--- src/rtl/bias_accum_stage.sv ---
// bias_accum_stage
//
// Accumulates N_PASSES partial-sum beats per output vector across N_adder_tree independent
// lanes. It then adds the per-lane bias constant, saturates each lane to DATA_W bits, and can
// clamp negative lanes to zero. The result is held on a valid/ready output register until the
// downstream takes it.
//
// Ports
//   clk         rising-edge clock
//   rst         synchronous active-high reset
//   bias        constant bias bus, lane i at [DATA_W*(i+1)-1 : DATA_W*i]
//   psum_data   partial-sum beat, same lane packing
//   psum_valid  psum_data valid
//   psum_ready  stage accepts a psum beat this cycle
//   out_data    biased, saturated (optionally ReLU'd) result, same lane packing
//   out_valid   out_data valid
//   out_ready   downstream accepts out_data
//   pass_cnt    beats accepted for the vector in progress (debug)

module bias_accum_stage #(
    parameter int N_adder_tree = 16,
    parameter int DATA_W       = 18,
    parameter int ACC_W        = 24,
    parameter int N_PASSES     = 4,
    parameter int RELU_EN      = 1
) (
    input  logic                           clk,
    input  logic                           rst,
    input  logic [N_adder_tree*DATA_W-1:0] bias,
    input  logic [N_adder_tree*DATA_W-1:0] psum_data,
    input  logic                           psum_valid,
    output logic                           psum_ready,
    output logic [N_adder_tree*DATA_W-1:0] out_data,
    output logic                           out_valid,
    input  logic                           out_ready,
    output logic [$clog2(N_PASSES):0]      pass_cnt
);

    localparam int CNT_W = $clog2(N_PASSES) + 1;

    // Output range of a DATA_W two's-complement lane, widened to the accumulator width.
    localparam logic signed [ACC_W-1:0] SAT_MAX =
        {{(ACC_W-DATA_W+1){1'b0}}, {(DATA_W-1){1'b1}}};
    localparam logic signed [ACC_W-1:0] SAT_MIN =
        {{(ACC_W-DATA_W+1){1'b1}}, {(DATA_W-1){1'b0}}};

    typedef enum logic [1:0] {
        StAccum,
        StBias,
        StSat,
        StHold
    } state_t;

    state_t                           r_state;
    logic                             r_psum_ready;
    logic                             r_out_valid;
    logic [N_adder_tree*DATA_W-1:0]   r_out_data;
    logic [CNT_W-1:0]                 r_pass_cnt;
    logic signed [ACC_W-1:0]          r_acc [N_adder_tree];

    logic                             w_accept;
    logic                             w_last_pass;
    logic signed [DATA_W-1:0]         w_psum_lane [N_adder_tree];
    logic signed [DATA_W-1:0]         w_bias_lane [N_adder_tree];
    logic signed [ACC_W-1:0]          w_psum_ext  [N_adder_tree];
    logic signed [ACC_W-1:0]          w_bias_ext  [N_adder_tree];
    logic signed [DATA_W-1:0]         w_sat       [N_adder_tree];
    logic [N_adder_tree*DATA_W-1:0]   w_result;

    assign w_accept    = psum_valid & r_psum_ready;
    assign w_last_pass = (r_pass_cnt == CNT_W'(N_PASSES - 1));

    // Lane unpacking, sign extension and saturation / ReLU of the current accumulator.
    always_comb begin
        w_result = '0;
        for (int l = 0; l < N_adder_tree; l++) begin
            w_psum_lane[l] = psum_data[l*DATA_W +: DATA_W];
            w_bias_lane[l] = bias[l*DATA_W +: DATA_W];
            w_psum_ext[l]  = ACC_W'(w_psum_lane[l]);
            w_bias_ext[l]  = ACC_W'(w_bias_lane[l]);

            if (r_acc[l] > SAT_MAX) begin
                w_sat[l] = SAT_MAX[DATA_W-1:0];
            end else if (r_acc[l] < SAT_MIN) begin
                w_sat[l] = SAT_MIN[DATA_W-1:0];
            end else begin
                w_sat[l] = r_acc[l][DATA_W-1:0];
            end

            if ((RELU_EN != 0) && w_sat[l][DATA_W-1]) begin
                w_result[l*DATA_W +: DATA_W] = '0;
            end else begin
                w_result[l*DATA_W +: DATA_W] = w_sat[l];
            end
        end
    end

    always_ff @(posedge clk) begin
        if (rst) begin
            r_state      <= StAccum;
            r_psum_ready <= 1'b0;
            r_out_valid  <= 1'b0;
            r_out_data   <= '0;
            r_pass_cnt   <= '0;
            for (int l = 0; l < N_adder_tree; l++) begin
                r_acc[l] <= '0;
            end
        end else begin
            case (r_state)
                StAccum: begin
                    r_psum_ready <= 1'b1;
                    if (w_accept) begin
                        for (int l = 0; l < N_adder_tree; l++) begin
                            // First beat overwrites, so no explicit clear between vectors.
                            if (r_pass_cnt == '0) begin
                                r_acc[l] <= w_psum_ext[l];
                            end else begin
                                r_acc[l] <= r_acc[l] + w_psum_ext[l];
                            end
                        end
                        r_pass_cnt <= r_pass_cnt + CNT_W'(1);
                        if (w_last_pass) begin
                            r_psum_ready <= 1'b0;
                            r_state      <= StBias;
                        end
                    end
                end
                StBias: begin
                    for (int l = 0; l < N_adder_tree; l++) begin
                        r_acc[l] <= r_acc[l] + w_bias_ext[l];
                    end
                    r_state <= StSat;
                end
                StSat: begin
                    r_out_data  <= w_result;
                    r_out_valid <= 1'b1;
                    r_pass_cnt  <= '0;
                    r_state     <= StHold;
                end
                StHold: begin
                    if (out_ready) begin
                        r_out_valid  <= 1'b0;
                        r_psum_ready <= 1'b1;
                        r_state      <= StAccum;
                    end
                end
                default: begin
                    r_state <= StAccum;
                end
            endcase
        end
    end

    assign psum_ready = r_psum_ready;
    assign out_valid  = r_out_valid;
    assign out_data   = r_out_data;
    assign pass_cnt   = r_pass_cnt;

endmodule

--- config.mk ---
export PLATFORM = asap7
export DESIGN_NAME = bias_accum_stage
export DESIGN_NICKNAME = d
export VERILOG_FILES = /design/src/rtl/bias_accum_stage.sv
export SDC_FILE = /design/constraint.sdc
export NUM_CORES = 2
export LEC_CHECK = 0
export ABC_AREA = 1
export BUFFER_PORTS_ARGS = -buffer_cell BUFx4_ASAP7_75t_R
export CAP_MARGIN = 10
export CORE_ASPECT_RATIO = 0.7
export CORE_MARGIN = 1
export CORE_UTILIZATION = 40
export CORNER = TC
export DETAILED_ROUTE_END_ITERATION = 7
export GPL_ROUTABILITY_DRIVEN = 0
export PLACE_DENSITY = 0.69
export SLEW_MARGIN = 5
export SYNTH_ARGS = -nofsm -noshare
export SYNTH_HDL_FRONTEND = slang
export SYNTH_SLANG_ARGS = --single-unit
export TNS_END_PERCENT = 20
--- constraint.sdc ---
# times in ps, capacitances in fF
create_clock -name clk -period 350 [get_ports clk]
set_input_delay 17.5 -clock clk [delete_from_list [all_inputs] [get_ports clk]]
set_output_delay 17.5 -clock clk [all_outputs]
set_load 2 [all_outputs]
; Yosys cells after proc, flatten, opt, wreduce, memory -nomap -nowiden
; Memories as Yosys holds them, arrays and structs flattened.
; Cells that the tools add are included.
[op_classes]
magnitude_cmp = 32
addsub = 33
n_reduce_logical = 9
muxes = 123
bitwise = 49
n_shift = 0
n_eq_ne = 7
multipliers = 0
div = 0
[op_table]
columns = cell, n
row1 = 2-to-1 mux 24 bit, 48
row2 = adder 24 x 18 -> 24 bit, 32
row3 = 2-to-1 mux 18 bit, 32
row4 = "greater-than comparator 24 x 18 -> 1 bit, second input constant", 16
row5 = "less-than comparator 24 x 18 -> 1 bit, second input constant", 16
row6 = 2-to-1 mux 17 bit, 16
row7 = OR 1 bit, 48
row8 = 2-to-1 mux 1 bit, 19
row9 = one-hot mux 2 bit (4 select lines), 1
row10 = 2-to-1 mux 2 bit, 3
row11 = "!= test 2 bit, second input constant", 3
row12 = one-hot mux 3 bit (2 select lines), 1
row13 = AND reduction 2 bit, 3
row14 = nonzero test 2 bit, 3
row15 = "equality test 2 bit, second input constant", 2
row16 = one-hot mux 1 bit (2 select lines), 2
row17 = "adder 3 x 1 -> 3 bit, second input constant", 1
row18 = "equality test 3 x 2 -> 1 bit, second input constant", 1
row19 = zero test 3 bit, 1
row20 = 2-to-1 mux 3 bit, 1
row21 = AND reduction 3 bit, 1
row22 = "equality test 2 x 1 -> 1 bit, second input constant", 1
row23 = zero test 2 bit, 1
row24 = bitwise AND 1 bit, 1
[totals]
romBits = 0
latchBits = 0
inputBits = 580
word_cells = 259
mem_count = 1
reg_bits = 295
output_inout_bits = 293
ram_bits = 384
[memory_table]
columns = memory, depth, word_bits, read_ports, rd_ports_with_merged_regs, wr, line_no
row1 = r_acc, 16, 24, 16, 0, 16, 59  ; logic signed [ACC_W-1:0] r_acc [N_adder_tree];

; Logic depth before layout (Yosys ltp)
[depth]
word_depth = 9
mapped_depth = 15
mapped_depth_nobuf = 15

; Least setup slack after synthesis
; Ideal clock, no wire load.
[synth_timing]
path_kind = reg-to-reg
startpoint = memory r_acc[15][0], in the netlist r_acc[3][72]
endpoint = memory r_acc[15][23], in the netlist r_acc[3][95]
path_stages_with_launch = 16
slack_ps = -47.7
synth_period_minus_slack_ps = 397.7
required_ps = 329.4
n_path_buf = 0
setup_ps = 20.6
t_arrival_ps = 377.1
path_cell_list = DFFHQNx1 > INVx1 > AND2x2 > FAx1 > INVx1 > FAx1 > INVx1 > NAND2x1 > AOI21x1 > INVx1 > OA21x2 > OAI21x1 > AOI21x1 > OAI21x1 > AO21x1 > AOI21x1
[synth_lines]
columns = element, line_no
row1 = "start, declared", 59

==> results.txt <==
CP Buf/Inv Count: 6
M3 wire length: 17.2 mm
Most frequent cell after synthesis: INVx1
DRT Pass-1 Iters: 7
DR top layer: M7
CP max-delay cell: DFFHQNx1
Largest stage delay on the critical path: 57 ps
Reg clk slew, reported paths: 20 ps
Wl on M2: 16.0 mm
Vias: 115k
DRT antenna net count: 0
Post-synth top cells: INVx1, AO21x1, AOI21x1, NAND2x1, OAI21x1
Top-area cell type share of the netlist area: 15.1%
Req. time, crit path: 440 ps
Dominant cells by area after synthesis: DFFHQNx1, AOI21x1, OAI21x1
Relative slew margins: 20.8%
Area Overhead vs Synth: 20.3%
Worst Path Arrival: 454 ps
Synth cell types: 50
Starting Density: 40.3%
I/O Buffers: 856
Syn avg cell area: 0.108 µm²
Drt total wl: 41.5 mm
CTS sink count: 663
Max-cap violations: 0
Tcrit/Tclk final: 104%
Delay-heaviest family, CP: compound AO/OA/AOI/OAI gates
Clock Latency Late Sink: 102 ps
Worst hold margin: 13.5 ps
CTS root buffer: BUFx16f
Hold Crit Class: input pin to register
WL M4: 7.08 mm
Core Area: 3170 µm²
Max Fclk: 2750 MHz
Share of layout cells above drive strength 1: 38.7%
First-pass GRT wire length: 59.7 mm
Die Area: 3430 µm²
Failing checks: setup timing
CTS tree: done
Lkg Pwr: 1440 nW
Ys Warns: 1
DRC: 0
Post-Syn Area: 1280 µm²
1st-iter DRT viols: 1,799
Crit Path Max Fanout: 4
Max-slew violations: 0
# diodes: 0
I/O pin count: 873
Die width: 69.6 µm
Total Routing Usage GR: 13.9%
DR WL/cell: 2.80 µm
Vias in the first global route: 99.6k
CP cell instances: INVx2 -> AND2x4 -> FAx1 -> INVx1 -> FAx1 -> INVx1 -> NAND2x1 -> AOI21x1 -> INVx2 -> OA21x2 -> OAI21x1 -> BUFx3 -> BUFx3 -> OAI21x1 -> AO21x1 -> OAI21x1
Kind of end point of the critical path: register
Final setup viols: 23
RSZ-0062 raised after global routing: true
Final setup margin: -13.6 ps
Min cycle time layout: 364 ps
Core Rows: 174
Nets: 14.9k
Least-Margin Pin Slew: 253 ps
Synth Register Bits: 663
Post-DP HPWL: 32.7 mm
Synth async-reset ratio: 0%
Seq/Total Area, Yosys: 15.1%
Status: complete, but fails checks
Critical Path Most Common Cell: OAI21x1
Largest net degree at the start of global routing: 118
H-tree Lvls: 2
TritonCTS buffer count: 44
Total power: 10.1 mW
Worst Skew: 13.6 ps
Final Cell Area: 1540 µm²
Vias per cell: 7.78
Maximum vdd ir drop: 4960 µV
Hold Fails Final Rpt: 0
Pwr/cell area: 6570 nW/µm²
CTS Buffer Depth: 3
Worst setup SP type: register
Crit Path Class: register to register
Placed Area: 1400 µm²
Largest area contributor in the netlist: DFFHQNx1
Top_reg_cell synth: DFFHQNx1
Syn Inst Count: 11.8k
Die height: 49.3 µm
GR Overflow Total: 0
-- stage by stage --
| stage | worst slack (ps) | TNS [ps] | utilization [%] | instances |
|---|---|---|---|---|
| after CTS | -9.56 | -55.0 | 48.1 | 14700 |
| after detailed placement | -18.7 | -250 | 44.1 | 13300 |
| after global placement | -19.8 | -231 | 44.1 | 13300 |
| after floorplan | -35.9 | -271 | - | 11800 |
| after global routing | -27.1 | -1152 | 48.5 | 14800 |
| final | -13.6 | -68.7 | 48.5 | 14800 |
-- repair_timing --
action	4_1_cts	5_1_grt
hold buffers	1350	0
setup buffers	9	58
gates resized for setup	14	141
pin swaps	27	145
cloned	0	9
endpoints found under the hold margin	413	0
setup endpoints to repair	97	291
-- cells by family (layout without fill, tap and decap cells) --
logic type | after synthesis | in the layout | synth area share [%]
simple gates | 3392 | 3392 | 23.8
flops | 663 | 663 | 15.1
other cells | 1 | 16 | 0.00342
buf+inv | 2436 | 4872 | 10.2
xor+xnor | 1013 | 1013 | 12.7
fa+ha+maj | 64 | 64 | 0.861
compound gates | 4250 | 4250 | 37.4
-- final cells by class --
cell class / instances / area [µm²]
sequential: 663 / 194
inverter: 1928 / 86.7
clock buffer: 67 / 24.6
tie: 16 / 0.700
clock inverter: 13 / 2.35
timing repair inverter: 1 / 0.0875
timing repair buffer: 2863 / 258
multi-input combinational: 8719 / 958
tap: 524 / 15.3
fill: 15800 / 1630
-- cell usage in the layout, fill, tap and decap left out, types with 139 or more instances in the layout --
cell      instances
BUFx4           860
OR3x1           254
AOI21x1        1145
OA21x2          375
AOI221x1        161
BUFx3           517
NOR2x1          813
DFFHQNx1        644
OAI21x1        1059
INVx1          1824
NAND2x1        1066
XOR2x2          467
AOI22x1         139
AO21x1         1156
XNOR2x2         512
BUFx2          1336
AND2x2          913
AND3x1          142
-- registers in the layout, summed over array words and instances (netlist names) --
name and cells:
out_valid 1, psum_ready 1, r_state 2, r_acc 384, pass_cnt 3, out_data 272
-- worst reg2reg max path, delay by kind of cell, from the launching register on --
family          cells  stage delay, ps
compound gates      6             121
fa+ha+maj           2              37
buf+inv             6             109
flops               1              57
simple gates        2              35
-- power breakdown --
part | internal (mW) | leakage [nW] | switching (mW) | total, mW
clock | 1.60 | 41.6 | 1.00 | 2.60
sequential | 2.38 | 149 | 0.184 | 2.56
combinational | 2.25 | 1250 | 2.69 | 4.94
total | 6.23 | 1440 | 3.88 | 10.1
-- per-layer routing --
layer	GRT usage, %	vias up
M3	24.3	9130
M6	0	4
M7	0	-
M4	5.77	915
M2	35.9	61800
M1	-	43200
M5	2.34	32
-- path summary, 6_finish.rpt --
check | from | end | slack, ps | cells past startpoint
max | r_acc[3][72] | r_acc[3][87] | -14 | 16
min | psum_data[0] | r_acc[0][0] | 14 | 5
max reg2reg | r_acc[3][72] | r_acc[3][87] | -14 | 16
min reg2reg | out_data[223] | out_data[223] | 61 | 1
(Power assumes the default switching activity.)
